### src/rtl/uart_pkg.sv
// Shared UART constants and the divisor record exchanged with the CSR block.
package uart_pkg;

  localparam int unsigned OS_RATE_DEF = 16;
  localparam int unsigned DIV_W_DEF   = 16;
  localparam int unsigned FRAC_W_DEF  = 4;

  typedef struct packed {
    logic [DIV_W_DEF-1:0]  div_int;
    logic [FRAC_W_DEF-1:0] div_frac;
  } baud_div_t;

  // Oversample rate must be a power of two and at least 4.
  function automatic bit os_rate_ok(int unsigned rate);
    return (rate >= 4) && ((rate & (rate - 1)) == 0);
  endfunction

endpackage

### src/rtl/baud_frac_prescaler.sv
// Fractional prescaler: integer period div_int+1 with a carry-dithered extra clock
// so the mean period is div_int + 1 + div_frac/2^FRAC_W clocks.
module baud_frac_prescaler #(
  parameter int unsigned DIV_W  = 16,
  parameter int unsigned FRAC_W = 4
) (
  input  logic              clock_i,
  input  logic              reset_i,
  input  logic              en_i,
  input  logic [DIV_W-1:0]  div_int_i,
  input  logic [FRAC_W-1:0] div_frac_i,
  output logic              wrap_o,
  output logic              os_tick_o
);

  // One extra bit so div_int at max plus a carry still has a reachable terminal count.
  logic [DIV_W:0]    pre_cnt_q, pre_cnt_d;
  logic [DIV_W:0]    limit;
  logic [FRAC_W-1:0] frac_acc_q, frac_acc_d;
  logic              carry_q, carry_d;
  logic              os_tick_q, os_tick_d;
  logic              wrap;

  // Next-state: count to limit, then restart and accumulate the fractional part.
  always_comb begin
    limit      = {1'b0, div_int_i} + {{DIV_W{1'b0}}, carry_q};
    wrap       = en_i && (pre_cnt_q == limit);
    pre_cnt_d  = pre_cnt_q;
    frac_acc_d = frac_acc_q;
    carry_d    = carry_q;
    os_tick_d  = 1'b0;
    if (!en_i) begin
      pre_cnt_d  = '0;
      frac_acc_d = '0;
      carry_d    = 1'b0;
    end else if (wrap) begin
      pre_cnt_d             = '0;
      {carry_d, frac_acc_d} = {1'b0, frac_acc_q} + {1'b0, div_frac_i};
      os_tick_d             = 1'b1;
    end else begin
      pre_cnt_d = pre_cnt_q + {{DIV_W{1'b0}}, 1'b1};
    end
  end

  // State registers with synchronous reset.
  always_ff @(posedge clock_i) begin
    if (reset_i) begin
      pre_cnt_q  <= '0;
      frac_acc_q <= '0;
      carry_q    <= 1'b0;
      os_tick_q  <= 1'b0;
    end else begin
      pre_cnt_q  <= pre_cnt_d;
      frac_acc_q <= frac_acc_d;
      carry_q    <= carry_d;
      os_tick_q  <= os_tick_d;
    end
  end

  assign wrap_o    = wrap;
  assign os_tick_o = os_tick_q;

endmodule

### src/rtl/uart_baud_gen_os.sv
// UART baud generator: shared fractional prescaler feeding TX bit ticks and
// RX mid-bit sample strobes, with RX phase re-alignment on each start edge.
module uart_baud_gen_os
  import uart_pkg::*;
#(
  parameter int unsigned DIV_W   = DIV_W_DEF,
  parameter int unsigned FRAC_W  = FRAC_W_DEF,
  parameter int unsigned OS_RATE = OS_RATE_DEF
) (
  input  logic              clock,
  input  logic              reset,
  input  logic              cfg_wr,
  input  logic [DIV_W-1:0]  div_int,
  input  logic [FRAC_W-1:0] div_frac,
  input  logic              tx_en,
  input  logic              rx_en,
  input  logic              rx_resync,
  output logic              os_tick,
  output logic              tx_tick,
  output logic              rx_sample,
  output logic              cfg_err,
  output logic              busy
);

  localparam int unsigned     OsW    = $clog2(OS_RATE);
  localparam logic [OsW-1:0]  OsLast = OsW'(OS_RATE - 1);
  localparam logic [OsW-1:0]  OsMid  = OsW'(OS_RATE / 2 - 1);
  localparam logic [OsW-1:0]  OsOne  = OsW'(1);

  if (!os_rate_ok(OS_RATE)) begin : g_os_rate_check
    $error("OS_RATE must be a power of 2 and >= 4");
  end

  logic [DIV_W-1:0]  div_int_q, div_int_d;
  logic [FRAC_W-1:0] div_frac_q, div_frac_d;
  logic [OsW-1:0]    tx_os_cnt_q, tx_os_cnt_d;
  logic [OsW-1:0]    rx_os_cnt_q, rx_os_cnt_d;
  logic              tx_tick_q, tx_tick_d;
  logic              rx_sample_q, rx_sample_d;
  logic              cfg_err_q, cfg_err_d;
  logic              busy_q, busy_d;
  logic              run;
  logic              wrap;

  assign run = tx_en | rx_en;

  baud_frac_prescaler #(
    .DIV_W  (DIV_W),
    .FRAC_W (FRAC_W)
  ) u_prescaler (
    .clock_i    (clock),
    .reset_i    (reset),
    .en_i       (run),
    .div_int_i  (div_int_q),
    .div_frac_i (div_frac_q),
    .wrap_o     (wrap),
    .os_tick_o  (os_tick)
  );

  // Next-state: divisor load/reject, TX bit phase, RX bit phase.
  always_comb begin
    div_int_d   = div_int_q;
    div_frac_d  = div_frac_q;
    cfg_err_d   = 1'b0;
    busy_d      = run;
    tx_os_cnt_d = tx_os_cnt_q;
    tx_tick_d   = 1'b0;
    rx_os_cnt_d = rx_os_cnt_q;
    rx_sample_d = 1'b0;

    // The divisor is frozen while any timing is active.
    if (cfg_wr) begin
      if (busy_q) begin
        cfg_err_d = 1'b1;
      end else begin
        div_int_d  = div_int;
        div_frac_d = div_frac;
      end
    end

    if (!tx_en) begin
      tx_os_cnt_d = '0;
    end else if (wrap) begin
      tx_os_cnt_d = tx_os_cnt_q + OsOne;
      tx_tick_d   = (tx_os_cnt_q == OsLast);
    end

    // Resync only realigns the RX phase; the prescaler keeps its phase.
    if (!rx_en || rx_resync) begin
      rx_os_cnt_d = '0;
    end else if (wrap) begin
      rx_os_cnt_d = rx_os_cnt_q + OsOne;
      rx_sample_d = (rx_os_cnt_q == OsMid);
    end
  end

  // State registers with synchronous reset.
  always_ff @(posedge clock) begin
    if (reset) begin
      div_int_q   <= '0;
      div_frac_q  <= '0;
      tx_os_cnt_q <= '0;
      rx_os_cnt_q <= '0;
      tx_tick_q   <= 1'b0;
      rx_sample_q <= 1'b0;
      cfg_err_q   <= 1'b0;
      busy_q      <= 1'b0;
    end else begin
      div_int_q   <= div_int_d;
      div_frac_q  <= div_frac_d;
      tx_os_cnt_q <= tx_os_cnt_d;
      rx_os_cnt_q <= rx_os_cnt_d;
      tx_tick_q   <= tx_tick_d;
      rx_sample_q <= rx_sample_d;
      cfg_err_q   <= cfg_err_d;
      busy_q      <= busy_d;
    end
  end

  assign tx_tick   = tx_tick_q;
  assign rx_sample = rx_sample_q;
  assign cfg_err   = cfg_err_q;
  assign busy      = busy_q;

endmodule

### config.mk
export PLATFORM = asap7
export DESIGN_NAME = uart_baud_gen_os
export DESIGN_NICKNAME = d
export VERILOG_FILES = /design/src/rtl/uart_pkg.sv /design/src/rtl/baud_frac_prescaler.sv /design/src/rtl/uart_baud_gen_os.sv
export SDC_FILE = /design/constraint.sdc
export NUM_CORES = 1
export LEC_CHECK = 0
export ABC_AREA = 1
export BUFFER_PORTS_ARGS = -buffer_cell BUFx4_ASAP7_75t_R
export CAP_MARGIN = 20
export CORE_AREA = 2 2 12.3 12.5
export CORNER = WC
export CTS_CLUSTER_SIZE = 12
export DETAILED_ROUTE_END_ITERATION = 6
export DIE_AREA = 0 0 14.3 14.5
export MAX_ROUTING_LAYER = M5
export PLACE_DENSITY = 0.83
export SYNTH_ARGS = -nofsm -noshare
export SYNTH_HDL_FRONTEND = slang
export SYNTH_SLANG_ARGS = --single-unit
### constraint.sdc
# times in ps, capacitances in fF
create_clock -name clock -period 590 [get_ports clock]
set_clock_uncertainty 5 [all_clocks]
set_input_delay 177 -clock clock [delete_from_list [all_inputs] [get_ports clock]]
set_output_delay 177 -clock clock [all_outputs]
set_load 1 [all_outputs]
==> reports/results.ini, run 1 <==
[run_status]
status=finished clean

[power]
ir_drop_v=0.00127
power_leakage_nw=695
power_density_nw_per_um2=2890

[critical_path]
critPathMostFrequentCell=NAND2x1
slowest_delay_ps=115
r2r_start=div_int_q[5]
cp_top_family=simple AND/OR/NAND/NOR gates
end_kind=flop
required_ps=656
r2r_cells=12
crit_cells=12
worstSetupPathType=reg -> reg
crit_end=u_prescaler.pre_cnt_q[2]
crit_fanout=4
cp-startpoint=div_int_q[5]
cpMaxStageDelayCell=DFFHQNx1
r2r-end=u_prescaler.pre_cnt_q[2]
path_buf_inv=3
critPathArrivalTime_ps=636
r2r_setup_slack_ps=20
crit_chain=NOR2x1, NAND2x1, NOR3x1, NAND2x1, XOR2x2, INVx2, NOR2x1, NAND2x1, INVx2, AO21x1, BUFx2, AOI21x1
start_kind=flop

[logic_synthesis]
synth.avg_cell_area_um2=0.122
syn_area_um2=56.6
post-synth-top-count-cell=NAND2x1
synth_top_area_share_pct=28.3
synth.largest_area_cell=DFFHQNx1
ys_seq_area_share_pct=28.3
syn_nets=492
synth_seq_cells=55
ys_top_cells_by_area=DFFHQNx1, NAND2x1, NOR2x1
syn_inst=463
ys_warn_count=1
synth_cell_type_count=28
async_flop_share_pct=0
yosys-top-cells-count=NAND2x1, INVx1, NOR2x1
ys.flop_type=DFFHQNx1

[timing]
fmax_ghz=1.75
setup_ws_ps=19.9
max_slew_margin_pct=36.6
fin_crit_sh_pct=96.6
hold_ws_ps=77.7
period_minus_slack_ps=570
setup_viol_count_final=0
slew_viol_final=0
worstMarginPinSlew_ps=203
hold_violations=0

[global_route]
grt.total_usage_pct=7.05
grt_start_max_net_pins=23
grt-ovfl-total=0
grt_pass1_vias=3452
grt_pass1_wl_um=1520

[route]
postRouteAntennaNets=0
top_layer=M5
num_vias=3495
via_per_inst=6.13
route.detailed.drc=0
wl_m4_um=45
firstDrtPassIters=3
dr_wl_m3_um=484
wl_per_cell_um=1.62
routed_wl_um=922
drtIter0Drc=64
wl_m2_um=353

[layout]
final_core_util_pct=59.0
nNetsFinal=522
drive_above_1_share_pct=32.2
final_cells=570
synthToLayoutAreaGrowth_pct=9.20
n_antenna_cell=0

[min_path]
hold_path_class=reg -> reg
hold_depth=1

[die]
ios=31
die_y_um=14.5
start_util_pct=54.1
core_um2=105
rows=38
dieArea_um2=207
die_w_um=14.3

[clock_network]
cts_htree_levels=2
cts_hold_buffers=0
clk_pin_slew_ps=81
cts_tree=built
clock-sinks=55
cts-root-buf=BUFx2
clk_latency_ps=93
clock_path_buffers=2
cts_made_buffers=5

[placed_design]
globalplace.congestion=0.610
place_ws_ps=12.1
dp_hpwl_um=738
dp_cells=550
port_buffers=30

[run]
drv_cap=0

where the power goes:
part	internal, mW	switching (mW)
sequential	0.0904	0.00355
combinational	0.0206	0.0232
clock	0.0111	0.0289
total	0.122	0.0557
metrics by stage:
stage	total power, mW	instance area (um2)	TNS, ps
finish	0.178	61.8	0
detailed placement	0.140	60.1	0
CTS	0.177	61.0	0
global route	0.184	61.8	-2.50
floorplan	0.136	56.6	0
global placement	0.140	60.1	0
worst min path at each step:
stage	start	end	slack, ps
after global placement	rx_os_cnt_q[2]	rx_sample	81
after floorplan	rx_os_cnt_q[2]	rx_sample	78
final	rx_os_cnt_q[2]	rx_sample	78
after CTS	rx_os_cnt_q[2]	rx_sample	78
after detailed placement	rx_os_cnt_q[2]	rx_sample	81
after global routing	rx_os_cnt_q[2]	rx_sample	81
state kept, by name, summed over array words and instances, names as in the netlist:
register                count
u_prescaler.os_tick_o       1
u_prescaler.carry_q         1
u_prescaler.pre_cnt_q      17
rx_sample                   1
tx_tick                     1
div_frac_q                  4
tx_os_cnt_q                 4
div_int_q                  16
rx_os_cnt_q                 4
u_prescaler.frac_acc_q      4
cfg_err                     1
busy                        1
repair_timing:
action | 4_1_cts | 5_1_grt
gates resized for setup | 0 | 2
gates cloned | 0 | 1
endpoints found under the setup margin | 6 | 17
setup buffers | 2 | 9
cell type report:
type                    instances  area (um2)
multi-input cells             309        34.9
fillers                       556        42.9
clock buffers                   6       0.481
inverters                      66        2.92
repair buffers                 56        5.03
flip-flops and latches         55        16.0
clock inverters                 2       0.190
well taps                      76        2.22
worst register-to-register path, stage delays in order (launching register included):
cell and delay, ps:
DFFHQNx1 115, NOR2x1 37, NAND2x1 41, NOR3x1 52, NAND2x1 38, XOR2x2 59
INVx2 23, NOR2x1 19, NAND2x1 29, INVx2 19, AO21x1 39, BUFx2 48
AOI21x1 26
cells by family after synthesis:
family                   after synthesis  share of synthesized area (%)
AND/OR/NAND/NOR                      208                           38.4
buffers and inverters                100                           10.2
adder cells (fa/ha/maj)                3                           1.08
XOR/XNOR                              31                           8.78
AO/OA/AOI/OAI                         66                           13.2
flip-flops                            55                           28.3
routing by layer:
layer	vias up	global-route usage, %
M5	0	1.71
M4	29	1.46
M6	0	-
M2	1885	11.3
M1	1481	-
M3	100	11.6
M7	-	-
cells in the final DEF, fill, tap and decap left out, types with 3 or more instances in the layout:
cell and count:
AND2x2 13, AND3x1 10, AND4x2 8, AO21x1 8
AOI21x1 14, BUFx2 28, BUFx4 30, DFFHQNx1 55
FAx1 3, INVx1 64, NAND2x1 72, NAND2x2 6
NAND3x1 15, NOR2x1 61, NOR2x2 8, NOR3x1 6
NOR3x2 5, OA211x2 20, OAI21x1 23, OR3x1 3
XNOR2x2 8, XOR2x2 23
Note: power is estimated with default switching activity, not from simulation.
==> run 2: changes to the inputs <==
- PLACE_DENSITY: 0.83 -> 0.89
==> run 2 against run 1 <==
Register-to-register slack lost 6 ps. Combinational power rose by 2%. Largest cell class unchanged. Global-route usage up 0.21 points. Power is 2.1% higher. Critical path depth rose by 1. First-iteration DRC count shrank 30%. Clock power increased by 7.2%. Critical endpoint is now u_prescaler.pre_cnt_q[10]. Via count grew 2.4%. Sequential power hardly changed. Non-clock buffer count increased by 5. Final cell count rose by 0.88%.
==> reports/results.ini, run 2 (synthesized netlist as in run 1, its figures left out) <==
[die]
dieArea_um2=207  ; unchanged
die_w_um=14.3  ; unchanged
core_um2=105  ; unchanged
start_util_pct=54.1  ; unchanged
ios=31  ; unchanged
rows=38  ; unchanged
die_y_um=14.5  ; unchanged

[power]
power_density_nw_per_um2=2910  ; +0.99%
power_mw=0.182  ; +2.1%
ir_drop_v=0.00125  ; -2.3%
power_leakage_nw=715  ; +2.9%

[clock_network]
clk_latency_ps=92  ; about the same
clk_pin_slew_ps=81  ; about the same
cts_made_buffers=5  ; unchanged
cts_tree=built
cts-root-buf=BUFx2
clock-sinks=55  ; unchanged
cts_htree_levels=2  ; unchanged
clock_path_buffers=2  ; unchanged

[layout]
fill_cells=528  ; -5.0%
largest_reg_flops=17  ; unchanged
final_cells=575  ; +0.88%
final_core_util_pct=59.7  ; +0.67 points
top_register=u_prescaler.pre_cnt_q
final_common_cell=NAND2x1
reg.largest.list=u_prescaler.pre_cnt_q x17, div_int_q x16
layout_common_cells=NAND2x1, INVx1, NOR2x1
synthToLayoutAreaGrowth_pct=10.4
n_antenna_cell=0  ; unchanged
nNetsFinal=527  ; +0.96%
drive_above_1_share_pct=33.3  ; +1.1 points

[critical_path]
crit_fanout=6  ; +2
worstSetupPathType=reg -> reg
end_kind=flop
start_kind=flop
required_ps=654  ; -2 ps
r2r_setup_slack_ps=14  ; -6 ps
critPathArrivalTime_ps=640  ; +5 ps

[route]
drtIter0Drc=45  ; -30%
via_per_inst=6.22  ; +1.5%
wl_per_cell_um=1.67  ; +3.4%
postRouteAntennaNets=0  ; unchanged
route.detailed.drc=0  ; unchanged
routed_wl_um=962  ; +4.3%
firstDrtPassIters=4  ; +1
num_vias=3579  ; +2.4%

[placed_design]
dp_cells=550  ; unchanged
dp_hpwl_um=768  ; +4.0%
globalplace.congestion=0.634  ; +3.9%
port_buffers=30  ; unchanged

[min_path]
hold_path_class=reg -> reg

[global_route]
grt.total_usage_pct=7.26  ; +0.21 points
grt_start_max_net_pins=23  ; unchanged
grt_pass1_wl_um=1580  ; +3.7%
grt-ovfl-total=0  ; unchanged
grt_pass1_vias=3573  ; +3.5%

[timing]
slew_viol_final=0  ; unchanged
max_slew_margin_pct=36.9  ; +0.28 points
period_minus_slack_ps=576  ; +6.25 ps
setup_viol_count_final=0  ; unchanged
fin_crit_sh_pct=97.7  ; +1.1 points
fmax_ghz=1.74  ; -1.1%
hold_violations=0  ; unchanged
fin_tns_setup_ps=0  ; unchanged
worstMarginPinSlew_ps=202  ; -0.906 ps

[run]
drv_cap=0  ; unchanged

[run_status]
status=finished clean

## run 2: timing repair
item / in CTS / in global routing
gates cloned: 0 / 1
hold buffers: 0 / 0
resized for setup: 0 / 5
pin swaps: 0 / 4
setup buffers: 5 / 11
setup endpoints to repair: 8 / 23
## run 2: worst max-delay path, stage by stage, from the launching register on
cell and delay, ps:
DFFHQNx1 112, BUFx3 37, NOR2x1 21, NAND2x1 31
NOR2x1 36, NAND2x1 31, XNOR2x2 67, NAND2x1 26
NOR2x1 21, NAND2x1 33, INVx2 19, AO21x1 39
BUFx4f 48, NOR3x2 19
## run 2: final cells by class
class | count | area [um2] | area share [%]
clock buffers | 6 | 0.569 | 0.910
repair buffers | 61 | 5.47 | 8.75
multi-input cells | 309 | 35.1 | 56.2
inverters | 66 | 2.92 | 4.67
clock inverters | 2 | 0.175 | 0.280
well taps | 76 | 2.22 | 3.55
flip-flops and latches | 55 | 16.0 | 25.7
## run 2: metrics by stage
step / setup slack, ps / hold WS, ps / area (um2)
final: 13.7 / 78.7 / 62.5
after global routing: -3.37 / 83.5 / 62.5
after CTS: 1.89 / 80.7 / 61.3
after detailed placement: 10.0 / 80.9 / 60.1
after global placement: 28.2 / 80.6 / 60.1
after floorplan: 17.6 / 78.1 / 56.6
## run 2: power breakdown
| part | leakage [nW] | switching [mW] | internal, mW | total, mW |
|---|---|---|---|---|
| clock network | 11.8 | 0.0287 | 0.0142 | 0.0429 |
| logic | 558 | 0.0240 | 0.0207 | 0.0452 |
| registers | 145 | 0.00351 | 0.0904 | 0.0940 |
## run 2: worst paths after layout
kind | startpoint | end | depth (start not counted)
max | div_int_q[3] | u_prescaler.pre_cnt_q[10] | 13
min | rx_os_cnt_q[2] | rx_sample | 1
max reg2reg | div_int_q[3] | u_prescaler.pre_cnt_q[10] | 13
min reg2reg | rx_os_cnt_q[2] | rx_sample | 1
## run 2: layer usage
metal | wire (um) | track usage (%)
M3 | 510 | 12.5
M5 | 39 | 1.61
M2 | 352 | 11.2
M4 | 60 | 1.42
M6 | 0 | -
M7 | 0 | -
==> run 3: changes to the inputs <==
- CORE_AREA: 2 2 12.3 12.5 -> 2 2 12.2 12.4
- CTS_BUF_LIST: default -> BUFx8_ASAP7_75t_R
- DIE_AREA: 0 0 14.3 14.5 -> 0 0 14.2 14.4
- PLACE_DENSITY: 0.89 -> default
- PLACE_DENSITY_LB_ADDON: default -> 0.2
==> run 3 against run 2 <==
Via count fell by 3.3%. Sequential share of layout area rose by 0.25 points. Non-clock buffer count fell by 9. Cell area fell by 0.96%. Routed wire length fell by 4.6%. Register-to-register slack improved by 6 ps. Clock-buffer cell count rose by 1. Critical path depth fell by 2. Power rose by 9.0%. Combinational power fell by 4%. Worst setup slack improved by 5.6 ps. Sequential power rose by 0.6%. Critical path type unchanged. Critical endpoint is now u_prescaler.pre_cnt_q[15]. Largest power group unchanged.
==> reports/results.ini, run 3 (synthesized netlist as in run 1, its figures left out) <==
[critical_path]
slowest_delay_ps=108  ; -4 ps
cpMaxStageDelayCell=DFFHQNx1
required_ps=636  ; -18 ps
r2r-end=u_prescaler.pre_cnt_q[15]
worstSetupPathType=reg -> reg
critPathArrivalTime_ps=616  ; -24 ps
crit_end=u_prescaler.pre_cnt_q[15]
crit_fanout=12  ; +6
r2r_start=div_int_q[5]
r2r_setup_slack_ps=19  ; +6 ps
r2r_cells=11  ; -2
end_kind=flop
crit_chain=NOR2x1, NAND2x1, NOR2x2, NAND2x1, XOR2x2, NAND2x2, NOR2x2, NAND2x2, NOR2x2, NAND2x2, AND4x2
cp-startpoint=div_int_q[5]
start_kind=flop

[global_route]
grt_start_max_net_pins=41  ; +78%
grt-ovfl-total=0  ; unchanged
grt_pass1_vias=3395  ; -5.0%
grt_pass1_wl_um=1520  ; -3.6%
grt.total_usage_pct=7.32  ; +0.069 points

[route]
route.detailed.drc=0  ; unchanged
wl_m4_um=44  ; -27%
wl_per_cell_um=1.63  ; -2.5%
postRouteAntennaNets=0  ; unchanged
dr_wl_m3_um=463  ; -9.2%
drtIter0Drc=74  ; +64%
firstDrtPassIters=3  ; -1
via_per_inst=6.15  ; -1.3%
num_vias=3460  ; -3.3%
wl_m2_um=368  ; +4.5%
routed_wl_um=918  ; -4.6%

[layout]
layout_common_cells=NAND2x1, INVx1, NOR2x1
final_cells=563  ; -2.1%
nNetsFinal=517  ; -1.9%
largest_reg_flops=17  ; unchanged
n_antenna_cell=0  ; unchanged
drive_above_1_share_pct=31.5  ; -1.8 points
final_common_cell=NAND2x1
reg.largest.list=u_prescaler.pre_cnt_q x17, div_int_q x16
top_register=u_prescaler.pre_cnt_q
multiInputGateArea_um2=34.8  ; -0.95%
fill_cells=562  ; +6.4%
regArea_um2=16.0  ; unchanged
synthToLayoutAreaGrowth_pct=9.38

[power]
power_density_nw_per_um2=3210  ; +10%
power_leakage_nw=706  ; -1.3%
power_mw=0.198  ; +9.0%
ir_drop_v=0.00165  ; +32%

[run]
drv_cap=0  ; unchanged

[clock_network]
cts_made_buffers=5  ; unchanged
clock_path_buffers=2  ; unchanged
cts_resized=0  ; unchanged
cts_tree=built
clk_latency_ps=72  ; -20 ps
cts_hold_buffers=0  ; unchanged
clock-sinks=55  ; unchanged
cts_htree_levels=2  ; unchanged
clk_pin_slew_ps=30  ; -51 ps
cts-root-buf=BUFx8

[placed_design]
dp_cells=550  ; unchanged
port_buffers=30  ; unchanged
globalplace.congestion=0.639  ; +0.79%
dp_hpwl_um=737  ; -4.0%

[timing]
setup_viol_count_final=0  ; unchanged
period_minus_slack_ps=571  ; -5.57 ps
max_slew_margin_pct=37.3  ; +0.40 points
hold_violations=0  ; unchanged
slew_viol_final=0  ; unchanged
fin_crit_sh_pct=96.7  ; -0.94 points
fmax_ghz=1.75  ; +0.98%
worstMarginPinSlew_ps=201  ; -1.28 ps

[die]
dieArea_um2=204  ; -1.4%
start_util_pct=56.1  ; +2.1 points
rows=37  ; -2.6%
die_y_um=14.4  ; -0.69%
core_um2=101  ; -3.7%
die_w_um=14.2  ; -0.70%
ios=31  ; unchanged

[min_path]
hold_path_class=reg -> reg

[run_status]
status=finished clean

-- run 3: changes by cell type in the layout (fill, tap and decap cells not counted), moves of 2 or more --
cell	delta
NAND2x2	-2
BUFx2	-8
BUFx8	+7
BUFx3	-5
-- run 3: final cells by class --
type	count	area share, %
Clock buffer	7	1.98
Sequential cell	55	25.9
Multi-Input combinational cell	308	56.2
Clock inverter	1	0.141
Inverter	66	4.71
Timing Repair Buffer	52	7.58
Tap cell	74	3.49
-- run 3: how the worst min path moves through the flow --
| stage | cells past startpoint | end | from | slack, ps |
|---|---|---|---|---|
| final | 1 | rx_sample | rx_os_cnt_q[2] | 80 |
| after global placement | 1 | rx_sample | rx_os_cnt_q[2] | 80 |
| after CTS | 1 | rx_sample | rx_os_cnt_q[2] | 81 |
| after detailed placement | 1 | rx_sample | rx_os_cnt_q[2] | 80 |
| after floorplan | 1 | rx_sample | rx_os_cnt_q[2] | 78 |
| after global routing | 1 | rx_sample | rx_os_cnt_q[2] | 85 |
-- run 3: what timing repair did --
item | 4_1_cts | 5_1_grt
endpoints found under the hold margin | 0 | 0
setup endpoints to repair | 0 | 11
setup buffers | 0 | 5
-- run 3: power by group --
part           switching, mW  total (mW)  internal (mW)
Sequential           0.00375      0.0946         0.0907
Combinational         0.0228      0.0434         0.0200
Clock                 0.0283      0.0606         0.0322
Total                 0.0549       0.198          0.143
-- run 3: layer usage --
metal | up-vias | track usage (%) | part of all wire, %
M4 | 27 | 1.51 | 4.8
M1 | 1471 | - | -
M2 | 1859 | 12.1 | 40
M7 | - | - | 0
M6 | 0 | - | 0
M3 | 103 | 11.6 | 50
M5 | 0 | 2.06 | 4.5
-- run 3: worst max-delay path, delay by kind of cell (launching register included) --
family,cells,cell delay [ps]
xor+xnor,1,56
simple gates,10,377
flops,1,108
-- run 3: per-stage QoR --
step	TNS [ps]	hold WS [ps]	area (um2)	util (%)	setup slack, ps
global route	-0.180	85.0	61.9	61.4	-0.180
floorplan	0	78.1	56.6	-	17.6
global placement	0	80.3	60.2	59.7	24.6
CTS	0	81.1	61.5	61.0	15.5
finish	0	80.2	61.9	61.4	19.2
detailed placement	0	80.2	60.2	59.7	16.9
